===== src/rtl/rtc_sd30xx_seq.sv =====
// SD30xx RTC sequencer: polls time regs 0x00..0x06, runs unlock/write/lock sets.
// Ports: clk/rstn; set_req/set_time in; time_bcd/time_valid/time_upd/busy/err out;
//        wr_req/rd_req/addr/addr_mode/wr_data/device_id to i2c_control; rd_data/rw_done/ack back.
module rtc_sd30xx_seq #(
    parameter int unsigned CLK_FREQ = 50_000_000,
    parameter int unsigned POLL_MS  = 100,
    parameter logic [7:0]  DEV_ID   = 8'h64,
    parameter int unsigned TO_CYC   = 2_000_000
) (
    input  logic        clk,
    input  logic        rstn,
    input  logic        set_req,
    input  logic [55:0] set_time,
    output logic [55:0] time_bcd,
    output logic        time_valid,
    output logic        time_upd,
    output logic        busy,
    output logic        err,
    output logic        wr_req,
    output logic        rd_req,
    output logic [15:0] addr,
    output logic        addr_mode,
    output logic [7:0]  wr_data,
    output logic [7:0]  device_id,
    input  logic [7:0]  rd_data,
    input  logic        rw_done,
    input  logic        ack
);
    localparam int unsigned POLL_CYC  = CLK_FREQ / 1000 * POLL_MS;
    localparam logic [31:0] POLL_LAST = 32'(POLL_CYC - 1);
    localparam logic [31:0] TO_LAST   = 32'(TO_CYC - 1);

    typedef enum logic [3:0] {
        IDLE, RD_ISSUE, RD_WAIT, UNLK_ISSUE, UNLK_WAIT,
        WR_ISSUE, WR_WAIT, LK_ISSUE, LK_WAIT
    } state_t;

    state_t      state, state_n;
    logic [2:0]  idx, idx_n;
    logic [31:0] poll_cnt, wd_cnt;
    logic        poll_pend, set_pend;
    logic [55:0] set_buf, wr_buf;
    logic [7:0]  shadow [0:5];
    logic [7:0]  reg_a, set_byte;
    logic        in_wait, fin, tout, fail, err_n, upd_n, wrap;

    assign wrap      = (poll_cnt == POLL_LAST);
    assign in_wait   = (state == RD_WAIT) || (state == UNLK_WAIT) ||
                       (state == WR_WAIT) || (state == LK_WAIT);
    assign fin       = in_wait && rw_done;
    assign tout      = in_wait && !rw_done && (wd_cnt == TO_LAST);
    assign fail      = (fin && ack) || tout;
    assign busy      = (state != IDLE);
    assign addr      = {8'h00, reg_a};
    assign addr_mode = 1'b0;
    assign device_id = DEV_ID;

    always_comb begin
        state_n = state;
        idx_n   = idx;
        err_n   = 1'b0;
        upd_n   = 1'b0;
        unique case (state)
            IDLE: begin
                if (set_pend) begin
                    state_n = UNLK_ISSUE;
                    idx_n   = 3'd0;
                end else if (poll_pend) begin
                    state_n = RD_ISSUE;
                    idx_n   = 3'd0;
                end
            end
            RD_ISSUE:   state_n = RD_WAIT;
            UNLK_ISSUE: state_n = UNLK_WAIT;
            WR_ISSUE:   state_n = WR_WAIT;
            LK_ISSUE:   state_n = LK_WAIT;
            RD_WAIT: begin
                if (fail) begin
                    err_n   = 1'b1;
                    state_n = IDLE;
                end else if (fin) begin
                    if (idx == 3'd6) begin
                        upd_n   = 1'b1;
                        state_n = IDLE;
                    end else begin
                        idx_n   = idx + 3'd1;
                        state_n = RD_ISSUE;
                    end
                end
            end
            UNLK_WAIT: begin
                if (fail) begin
                    err_n   = 1'b1;
                    idx_n   = 3'd0;
                    state_n = LK_ISSUE;
                end else if (fin) begin
                    idx_n   = (idx == 3'd1) ? 3'd0 : idx + 3'd1;
                    state_n = (idx == 3'd1) ? WR_ISSUE : UNLK_ISSUE;
                end
            end
            WR_WAIT: begin
                if (fail) begin
                    err_n   = 1'b1;
                    idx_n   = 3'd0;
                    state_n = LK_ISSUE;
                end else if (fin) begin
                    idx_n   = (idx == 3'd6) ? 3'd0 : idx + 3'd1;
                    state_n = (idx == 3'd6) ? LK_ISSUE : WR_ISSUE;
                end
            end
            LK_WAIT: begin
                // a failed lock step still moves on so both lock bytes go out
                err_n = fail;
                if (fin || tout) begin
                    idx_n   = idx + 3'd1;
                    state_n = (idx == 3'd1) ? IDLE : LK_ISSUE;
                end
            end
            default: state_n = IDLE;
        endcase
    end

    always_comb begin
        unique case (idx)
            3'd0:    set_byte = wr_buf[7:0];
            3'd1:    set_byte = wr_buf[15:8];
            3'd2:    set_byte = wr_buf[23:16] | 8'h80;
            3'd3:    set_byte = wr_buf[31:24];
            3'd4:    set_byte = wr_buf[39:32];
            3'd5:    set_byte = wr_buf[47:40];
            3'd6:    set_byte = wr_buf[55:48];
            default: set_byte = 8'h00;
        endcase
    end

    always_comb begin
        reg_a   = 8'h00;
        wr_data = 8'h00;
        wr_req  = 1'b0;
        rd_req  = 1'b0;
        unique case (state)
            RD_ISSUE, RD_WAIT: begin
                reg_a  = {5'd0, idx};
                rd_req = (state == RD_ISSUE);
            end
            UNLK_ISSUE, UNLK_WAIT: begin
                reg_a   = idx[0] ? 8'h0F : 8'h10;
                wr_data = idx[0] ? 8'h84 : 8'h80;
                wr_req  = (state == UNLK_ISSUE);
            end
            WR_ISSUE, WR_WAIT: begin
                reg_a   = {5'd0, idx};
                wr_data = set_byte;
                wr_req  = (state == WR_ISSUE);
            end
            LK_ISSUE, LK_WAIT: begin
                reg_a  = idx[0] ? 8'h10 : 8'h0F;
                wr_req = (state == LK_ISSUE);
            end
            default: ;
        endcase
    end

    always_ff @(posedge clk or negedge rstn) begin
        if (!rstn) begin
            state      <= IDLE;
            idx        <= 3'd0;
            poll_cnt   <= 32'd0;
            wd_cnt     <= 32'd0;
            poll_pend  <= 1'b0;
            set_pend   <= 1'b0;
            set_buf    <= 56'd0;
            wr_buf     <= 56'd0;
            time_bcd   <= 56'd0;
            time_valid <= 1'b0;
            time_upd   <= 1'b0;
            err        <= 1'b0;
            for (int i = 0; i < 6; i++) shadow[i] <= 8'h00;
        end else begin
            state    <= state_n;
            idx      <= idx_n;
            err      <= err_n;
            time_upd <= upd_n;
            poll_cnt <= wrap ? 32'd0 : poll_cnt + 32'd1;
            wd_cnt   <= in_wait ? wd_cnt + 32'd1 : 32'd0;
            if (state == IDLE && state_n == RD_ISSUE) poll_pend <= 1'b0;
            if (wrap) poll_pend <= 1'b1;
            // wr_buf freezes the word for the whole set; set_buf may refill meanwhile
            if (state == IDLE && state_n == UNLK_ISSUE) begin
                set_pend <= 1'b0;
                wr_buf   <= set_buf;
            end
            if (set_req) begin
                set_pend <= 1'b1;
                set_buf  <= set_time;
            end
            if (state == RD_WAIT && fin && !ack && idx < 3'd6)
                shadow[idx] <= rd_data;
            if (upd_n) begin
                time_bcd   <= {rd_data, shadow[5], shadow[4], shadow[3],
                               shadow[2] & 8'h7F, shadow[1], shadow[0]};
                time_valid <= 1'b1;
            end
        end
    end
endmodule


===== config.mk =====
export PLATFORM = ihp-sg13g2
export DESIGN_NAME = rtc_sd30xx_seq
export DESIGN_NICKNAME = d
export VERILOG_FILES = /design/src/rtl/rtc_sd30xx_seq.sv
export SDC_FILE = /design/constraint.sdc
export NUM_CORES = 1
export LEC_CHECK = 0
export BUFFER_PORTS_ARGS = -buffer_cell sg13g2_buf_4
export CAP_MARGIN = 10
export CORE_MARGIN = 18
export CORE_UTILIZATION = 52
export CTS_CLUSTER_DIAMETER = 120
export DETAILED_ROUTE_END_ITERATION = 7
export GPL_TIMING_DRIVEN = 0
export PLACE_DENSITY = 0.86
export SYNTH_ARGS = -nofsm -noshare
export SYNTH_HDL_FRONTEND = slang
export SYNTH_SLANG_ARGS = --single-unit

===== constraint.sdc =====
create_clock -name clk -period 1.47 [get_ports clk]
set_input_delay 0.441 -clock clk [delete_from_list [all_inputs] [get_ports clk]]
set_output_delay 0.441 -clock clk [all_outputs]
set_load 0.01 [all_outputs]

==> results of run 1 <==
-- worst max-delay path: cells and delay by family, from the launching register on --
kind	cells	cell delay, ns
AO/OA/AOI/OAI	2	0.25
buffers and inverters	5	0.45
flip-flops	1	0.21
multiplexers	1	0.18
AND/OR/NAND/NOR	1	0.15
-- per-stage QoR --
| stage | instance area (µm²) | power (W) | hold slack [ns] | util, % | setup WS (ns) |
|---|---|---|---|---|---|
| floorplan | 23300 | 0.0160 | 0.259 | - | 0.00753 |
| global placement | 25200 | 0.0173 | 0.269 | 57.6 | -1.00 |
| detailed placement | 25800 | 0.0176 | 0.279 | 59.1 | -0.732 |
| CTS | 29600 | 0.0255 | 0.268 | 67.8 | -0.427 |
| global route | 30600 | 0.0275 | 0.286 | 69.9 | -0.624 |
| finish | 30600 | 0.0268 | 0.286 | 69.9 | -0.534 |
-- metal layers --
metal	track usage (%)	up-vias	part of all wire (%)
Metal2	27.7	4888	52
Metal1	-	4552	-
Metal4	1.04	6	9.4
Metal5	0	-	0.021
Metal3	15.4	693	39
-- cells by family after synthesis --
| logic type | after synthesis | share of synthesized area, % |
|---|---|---|
| other | 2 | 0.0628 |
| XOR/XNOR | 59 | 3.70 |
| AO/OA/AOI/OAI | 77 | 3.40 |
| multiplexers | 227 | 18.0 |
| flip-flops | 288 | 61.0 |
| buffers and inverters | 122 | 4.24 |
| AND/OR/NAND/NOR | 245 | 9.60 |
-- repair_timing --
item                                    CTS  global route
endpoints found under the setup margin  194           192
pin swaps                                41            61
resized for setup                       185           100
setup buffers                            70            66
-- area by class of cell --
type | instances | area share, %
clock buffers | 49 | 6.63
multi-input cells | 608 | 27.1
flip-flops and latches | 288 | 46.3
inverters | 22 | 0.439
tie cells | 21 | 0.499
repair buffers | 345 | 15.1
plain buffers | 86 | 3.92
-- layout by cell type (no fill, tap or decap), types with 4 or more instances in the layout --
cell type and instances:
a21oi_1 9, nor3_2 9, nand2b_1 13, o21ai_1 28, nand4_1 21, a21oi_2 9
dfrbpq_1 272, nor2_1 55, and4_1 7, nand2_2 7, a221oi_1 6, dfrbpq_2 16
buf_4 128, nor3_1 11, xnor2_1 32, a21o_1 6, buf_2 30, buf_16 63
tielo 18, nand3_1 27, nor2b_1 5, nor2b_2 4, nor2_2 8, buf_1 199
nor4_1 7, nand2_1 32, and3_1 6, or2_1 6, nor4_2 9, a22oi_1 19
xor2_1 27, and2_1 9, mux2_1 225, inv_1 18, buf_8 60
-- sequential cells by signal, indices dropped and copies added, names as in the netlist --
signal      cells
set_buf        55
time_bcd       55
wr_buf         55
shadow         47
poll_cnt       32
wd_cnt         32
state           4
idx             3
err             1
poll_pend       1
set_pend        1
time_upd        1
time_valid      1
-- worst paths after layout --
kind	depth (start not counted)	slack (ns)	endpoint	from
worst max-delay path	9	-0.53	wr_data[6]	idx[0]$_DFFE_PN0P_
worst min-delay path	1	0.29	time_valid$_DFFE_PN0P_	time_valid$_DFFE_PN0P_
worst max register to register	12	-0.25	idx[1]$_DFFE_PN0P_	state[3]$_DFF_PN0_
worst min register to register	1	0.29	time_valid$_DFFE_PN0P_	time_valid$_DFFE_PN0P_
max in group asynchronous	6	0.08	time_bcd[16]$_DFFE_PN0P_	rstn
min in group asynchronous	3	0.65	time_upd$_DFF_PN0_	rstn
-- report_power, final --
group / switching (W) / internal (W)
sequential: 0.000723 / 0.0127
combinational: 0.00293 / 0.00369
clock: 0.00240 / 0.00439
total: 0.00605 / 0.0207
==> summary.txt, run 1 <==
STA
  – Final hold violations: 0
  – Period minus WS final: between 2 and 2.5 ns
  – RSZ-0062 raised after global routing: true
  – Final setup TNS: -13.17 ns
  – Tcrit/Tclk final: 136%
  – Final Setup Violations: 117
  – Count of final max-slew check failures: 0
  – F_max: about 500 MHz
  – Worst Skew: 0.0166 ns
  – Post-route setup slack: -0.534 ns
  – Slew Limit Headroom: 85.6%
  – Pins over their fanout limit: 0
  – Slew @ Worst Pin: 0.361 ns

Logic synthesis
  – Ys Warns: 1
  – Cell count after synthesis: approximately 1000
  – Register bit total from synthesis: between 200 and 300
  – Sequential fraction of the synthesis area: roughly three fifths
  – Ranking of synthesized cells by area: dfrbpq_1 61%, mux2_1 18%, buf_1 2.3%
  – Mapped Area: 0.0231 mm²
  – Top-count cell post-synth: dfrbpq_1
  – Area leader, netlist: dfrbpq_1
  – Synth top area share: 61.0%
  – Commonest cells post-synth: 288 x dfrbpq_1, 225 x mux2_1, 73 x buf_1, 63 x nor2_1, 38 x nand2_1
  – Netlist cell types: 35
  – Main flop type after synthesis: dfrbpq_1
  – Syn Area/Cell: 22.7 µm²

Run status
  – Failing checks: negative setup slack
  – Status: finished, violations left

Clock tree
  – Bufs on Longest Clock Path: 3
  – CTS tree: built
  – Clk slew on worst S/H paths: 0.03 ns
  – H-Tree Depth: 3
  – CTS buffer count: 45
  – CTS Sinks: ~290
  – # hold bufs at CTS: 0
  – Clk Latency, worst-skew pair: 0.32 ns
  – Clk root buf: buf_8

Floorplanning
  – # IOs: around 160
  – Well Taps: 0
  – DIE AREA: 0.0609 mm²
  – Width of the die: between 200 and 250 µm
  – Die Span Y: 247 µm
  – Row cnt: 55
  – Placeable Area: 0.0437 mm²
  – Starting Density: 52.9%

Routing
  – Vias after detailed routing: slightly above 10000
  – ANT nets after route: 0
  – Metal2 WL: 29400 µm
  – Wire per inst: 39.9 µm
  – DRC: 0
  – Metal3 WL: 21900 µm
  – Routed Wire Length: 56600 µm
  – DR iter-0 viols: 839
  – Drt pass-1 iters: 5
  – Via density: 7.15
  – DR WL Metal4: 5310 µm

Final layout
  – Area of the multi-input gates: 0.00829 mm²
  – Layout Cells excl Fill: 1419
  – Layout cell share with drive strength beyond 1: 24.8%
  – Fillers: 1587
  – # diodes: 0
  – Final #Nets: about 1500
  – Sequential cell area: ~0.014 mm²
  – Layout area overhead: 32.2%

Place
  – Final HPWL DP: approximately 33000 µm
  – I/O Buffers: approximately 130
  – Placed Cells: roughly 1300
  – Global placement routability congestion: 0.525

Power and ir drop
  – Cell leakage power: roughly 1200 nW
  – Max rail drop VDD: 0.0121 V
  – Pwr Density: 877 mW/mm²

Setup path
  – Max FO, Critical Path: 7
  – Crit Path Category: flip-flop to primary output
  – Worst Path Arrival: approximately 1.6 ns
  – Worst setup EP type: primary output
  – Req. time, crit path: 1.03 ns
  – Critical Path Slowest Stage Cell: dfrbpq_2
  – Crit-path max cell delay: between 0.2 and 0.25 ns
  – Crit start category: flip-flop
  – Crit path cell chain: buf_1, buf_8, buf_16, buf_1, mux2_1, a22oi_1, or2_1, a21oi_2, buf_8

Global route
  – Largest net degree at the start of global routing: 9
  – First-pass GRT wire length: 75200 µm
  – Initial antenna violation count: 0
  – Number of global-route vias before repair: 9662
  – Overall routing resource usage: 10.7%
  – Gr ovfl total: 0

Flow run
  – Max_cap viols: 0

Min path
  – Class of the worst hold path: flip-flop to flip-flop
(Power assumes the default switching activity.)
==> inputs of run 2 (changes only) <==
--- a/config.mk
+++ b/config.mk
@@ -10,9 +10,11 @@
 export CORE_MARGIN = 18
 export CORE_UTILIZATION = 52
 export CTS_CLUSTER_DIAMETER = 120
+export CTS_CLUSTER_SIZE = 6
 export DETAILED_ROUTE_END_ITERATION = 7
 export GPL_TIMING_DRIVEN = 0
 export PLACE_DENSITY = 0.86
+export REMOVE_ABC_BUFFERS = 1
 export SYNTH_ARGS = -nofsm -noshare
 export SYNTH_HDL_FRONTEND = slang
 export SYNTH_SLANG_ARGS = --single-unit
==> summary.txt, run 2 (synthesized netlist as in run 1, its figures left out) <==
STA
  – RSZ-0062 raised after global routing: true
  – Slew @ Worst Pin: 0.321 ns (-0.0398 ns)
  – Slew Limit Headroom: 87.2% (+1.6 points)
  – Count of final max-slew check failures: 0 (unchanged)
  – Final Setup Violations: 94 (-20%)
  – Tcrit/Tclk final: 137% (+0.78 points)
  – F_max: 496 MHz (-0.57%)
  – Pins over their fanout limit: 0 (unchanged)
  – Post-route setup slack: -0.546 ns (-0.0115 ns)
  – Hold_ws: 0.273 ns (-0.0126 ns)
  – Worst Skew: 0.0106 ns (-0.00597 ns)
  – Period minus WS final: 2.02 ns (+0.0115 ns)
  – Final hold violations: 0 (unchanged)

Setup path
  – CP most frequent cell: buf_16
  – CP Launch Point: idx[0]$_DFFE_PN0P_
  – R2r setup slk: -0.34 ns (-0.09 ns)
  – Worst Path Arrival: 1.57 ns (about the same)
  – Crit-path max cell delay: 0.19 ns (-0.02 ns)
  – Critical Path Slowest Stage Cell: dfrbpq_2
  – Worst setup EP type: primary output
  – Req. time, crit path: 1.03 ns (about the same)
  – Max FO, Critical Path: 5 (-2)
  – Crit path cell chain: buf_8, buf_16, buf_16, buf_16, buf_2, nand3_1, mux2_1, o21ai_1, a21o_1, buf_8
  – Crit Path Category: flip-flop to primary output
  – Crit start category: flip-flop
  – Worst R2R Start: idx[0]$_DFFE_PN0P_

Floorplanning
  – Starting Density: 52.9% (unchanged)
  – # IOs: 164 (unchanged)
  – Well Taps: 0 (unchanged)
  – DIE AREA: 0.0609 mm² (unchanged)
  – Placeable Area: 0.0437 mm² (unchanged)
  – Row cnt: 55 (unchanged)
  – Width of the die: 247 µm (unchanged)
  – Die Span Y: 247 µm (unchanged)

Power and ir drop
  – Max rail drop VDD: 0.0153 V (+27%)
  – Sw frac: 20.7% (-1.9 points)
  – Cell leakage power: 1180 nW (+1.3%)
  – Comb pwr share: 20.1% (-4.6 points)
  – Sequential share of power: 48.5% (-1.5 points)
  – Clock share of power: 31.4% (+6.1 points)
  – Internal: 0.0217 W (+4.4%)
  – P_sw: 0.00564 W (-6.8%)
  – Pwr Density: 910 mW/mm² (+3.8%)
  – Total power: 0.0273 W (+1.9%)

Flow run
  – Max_cap viols: 0 (unchanged)

Global route
  – Largest net degree at the start of global routing: 9 (unchanged)
  – First-pass GRT wire length: 67300 µm (-10%)
  – Overall routing resource usage: 9.41% (-1.3 points)
  – Number of global-route vias before repair: 9110 (-5.7%)
  – Gr ovfl total: 0 (unchanged)
  – Initial antenna violation count: 0 (unchanged)

Clock tree
  – CTS buffer count: 58 (+29%)
  – CTS Sinks: 288 (unchanged)
  – Clk root buf: buf_8
  – Clk slew on worst S/H paths: 0.02 ns (about the same)
  – Bufs on Longest Clock Path: 3 (unchanged)
  – Clk Latency, worst-skew pair: 0.33 ns (about the same)
  – CTS tree: built
  – H-Tree Depth: 3 (unchanged)

Place
  – Dpl ws: -0.946 ns (-0.214 ns)
  – Final HPWL DP: 30400 µm (-8.8%)
  – I/O Buffers: 141 (+7.6%)
  – Global placement routability congestion: 0.523 (-0.44%)

Run status
  – Status: finished, violations left
  – Failing checks: negative setup slack

Routing
  – ANT nets after route: 0 (unchanged)
  – Metal2 WL: 24900 µm (-15%)
  – Drt pass-1 iters: 5 (unchanged)
  – DRC: 0 (unchanged)
  – Via density: 6.67 (-6.6%)
  – DR WL Metal4: 2530 µm (-52%)
  – DR iter-0 viols: 685 (-18%)
  – Metal3 WL: 18800 µm (-14%)
  – Routed Wire Length: 46200 µm (-18%)
  – Vias after detailed routing: 8959 (-12%)
  – Wire per inst: 34.4 µm (-14%)

Final layout
  – Layout area overhead: 29.7%
  – Most frequent cells in the layout: 277 x dfrbpq_1, 225 x mux2_1, 149 x buf_4, 118 x buf_1, 65 x buf_16
  – Most common cell after layout, fill and taps aside: dfrbpq_1
  – Fillers: 1677 (+5.7%)
  – Layout cell share with drive strength beyond 1: 26.4% (+1.6 points)
  – # diodes: 0 (unchanged)
  – Biggest regs: set_buf x55, time_bcd x55, wr_buf x55
  – Final #Nets: 1405 (-5.5%)

Min path
  – HP Start: poll_cnt[31]$_DFF_PN0_
  – Class of the worst hold path: flip-flop to flip-flop
[run 2: changes by cell type in the layout (fill, tap and decap cells not counted), sizes merged]
cell / delta
buf: -78
inv: +2
[run 2: through the flow]
| step | instances | utilization [%] | TNS [ns] | cell area, µm² |
|---|---|---|---|---|
| after CTS | 1310 | 67.0 | -7.09 | 29300 |
| after detailed placement | 1192 | 57.8 | -138.35 | 25300 |
| after global placement | 1080 | 55.9 | -532.57 | 24500 |
| after floorplan | 939 | - | -117.02 | 22400 |
| after global routing | 1343 | 68.6 | -28.94 | 30000 |
| final | 1343 | 68.6 | -20.64 | 30000 |
[run 2: cell type report]
type                            instances  area, µm²  share of cell area (%)
Sequential cell                       288      14100                    47.1
Multi-Input combinational cell        608       8280                    27.6
Timing Repair Buffer                  337       4520                    15.1
Clock buffer                           65       2750                    9.18
Tie cell                               21        152                   0.508
Inverter                               22        149                   0.496
Clock inverter                          2       18.1                  0.0605
[run 2: routing by layer]
| layer | track usage [%] | vias to the layer above | part of all wire (%) |
|---|---|---|---|
| Metal5 | 0 | - | 0.067 |
| Metal4 | 0.386 | 11 | 5.5 |
| Metal3 | 13.8 | 361 | 41 |
| Metal2 | 24.6 | 4185 | 54 |
| Metal1 | - | 4402 | - |
[run 2: critical path: cells and delay by family (launching register included)]
| kind | cells | cell delay, ns |
|---|---|---|
| AO/OA/AOI/OAI | 2 | 0.30 |
| buffers and inverters | 6 | 0.44 |
| flip-flops | 1 | 0.19 |
| multiplexers | 1 | 0.17 |
| AND/OR/NAND/NOR | 1 | 0.12 |
[run 2: what timing repair did]
action,in CTS,in global routing
hold buffers,0,0
endpoints found under the hold margin,0,0
endpoints found under the setup margin,222,187
gates resized for setup,150,68
pin swaps,37,28
setup buffers,60,39
cloned,0,0
[run 2: power groups by stage]
stage / logic (W) / clock network, W / registers [W]
6_report: 0.00549 / 0.00856 / 0.0132
3_3_place_gp: 0.00342 / 0 / 0.0134
5_1_grt: 0.00584 / 0.00886 / 0.0134
3_5_place_dp: 0.00412 / 0 / 0.0132
2_1_floorplan: 0.00256 / 0 / 0.0132
4_1_cts: 0.00502 / 0.00855 / 0.0132
[run 2: worst paths after layout]
kind / end / cells after the start
hold reg to reg: poll_cnt[31]$_DFF_PN0_ / 1
max in group asynchronous: shadow[39]$_DFFE_PN0P_ / 5
setup reg to reg: idx[2]$_DFFE_PN0P_ / 16
setup / recovery: addr[1] / 10
min in group asynchronous: shadow[43]$_DFFE_PN0P_ / 2
hold / removal: poll_cnt[31]$_DFF_PN0_ / 1
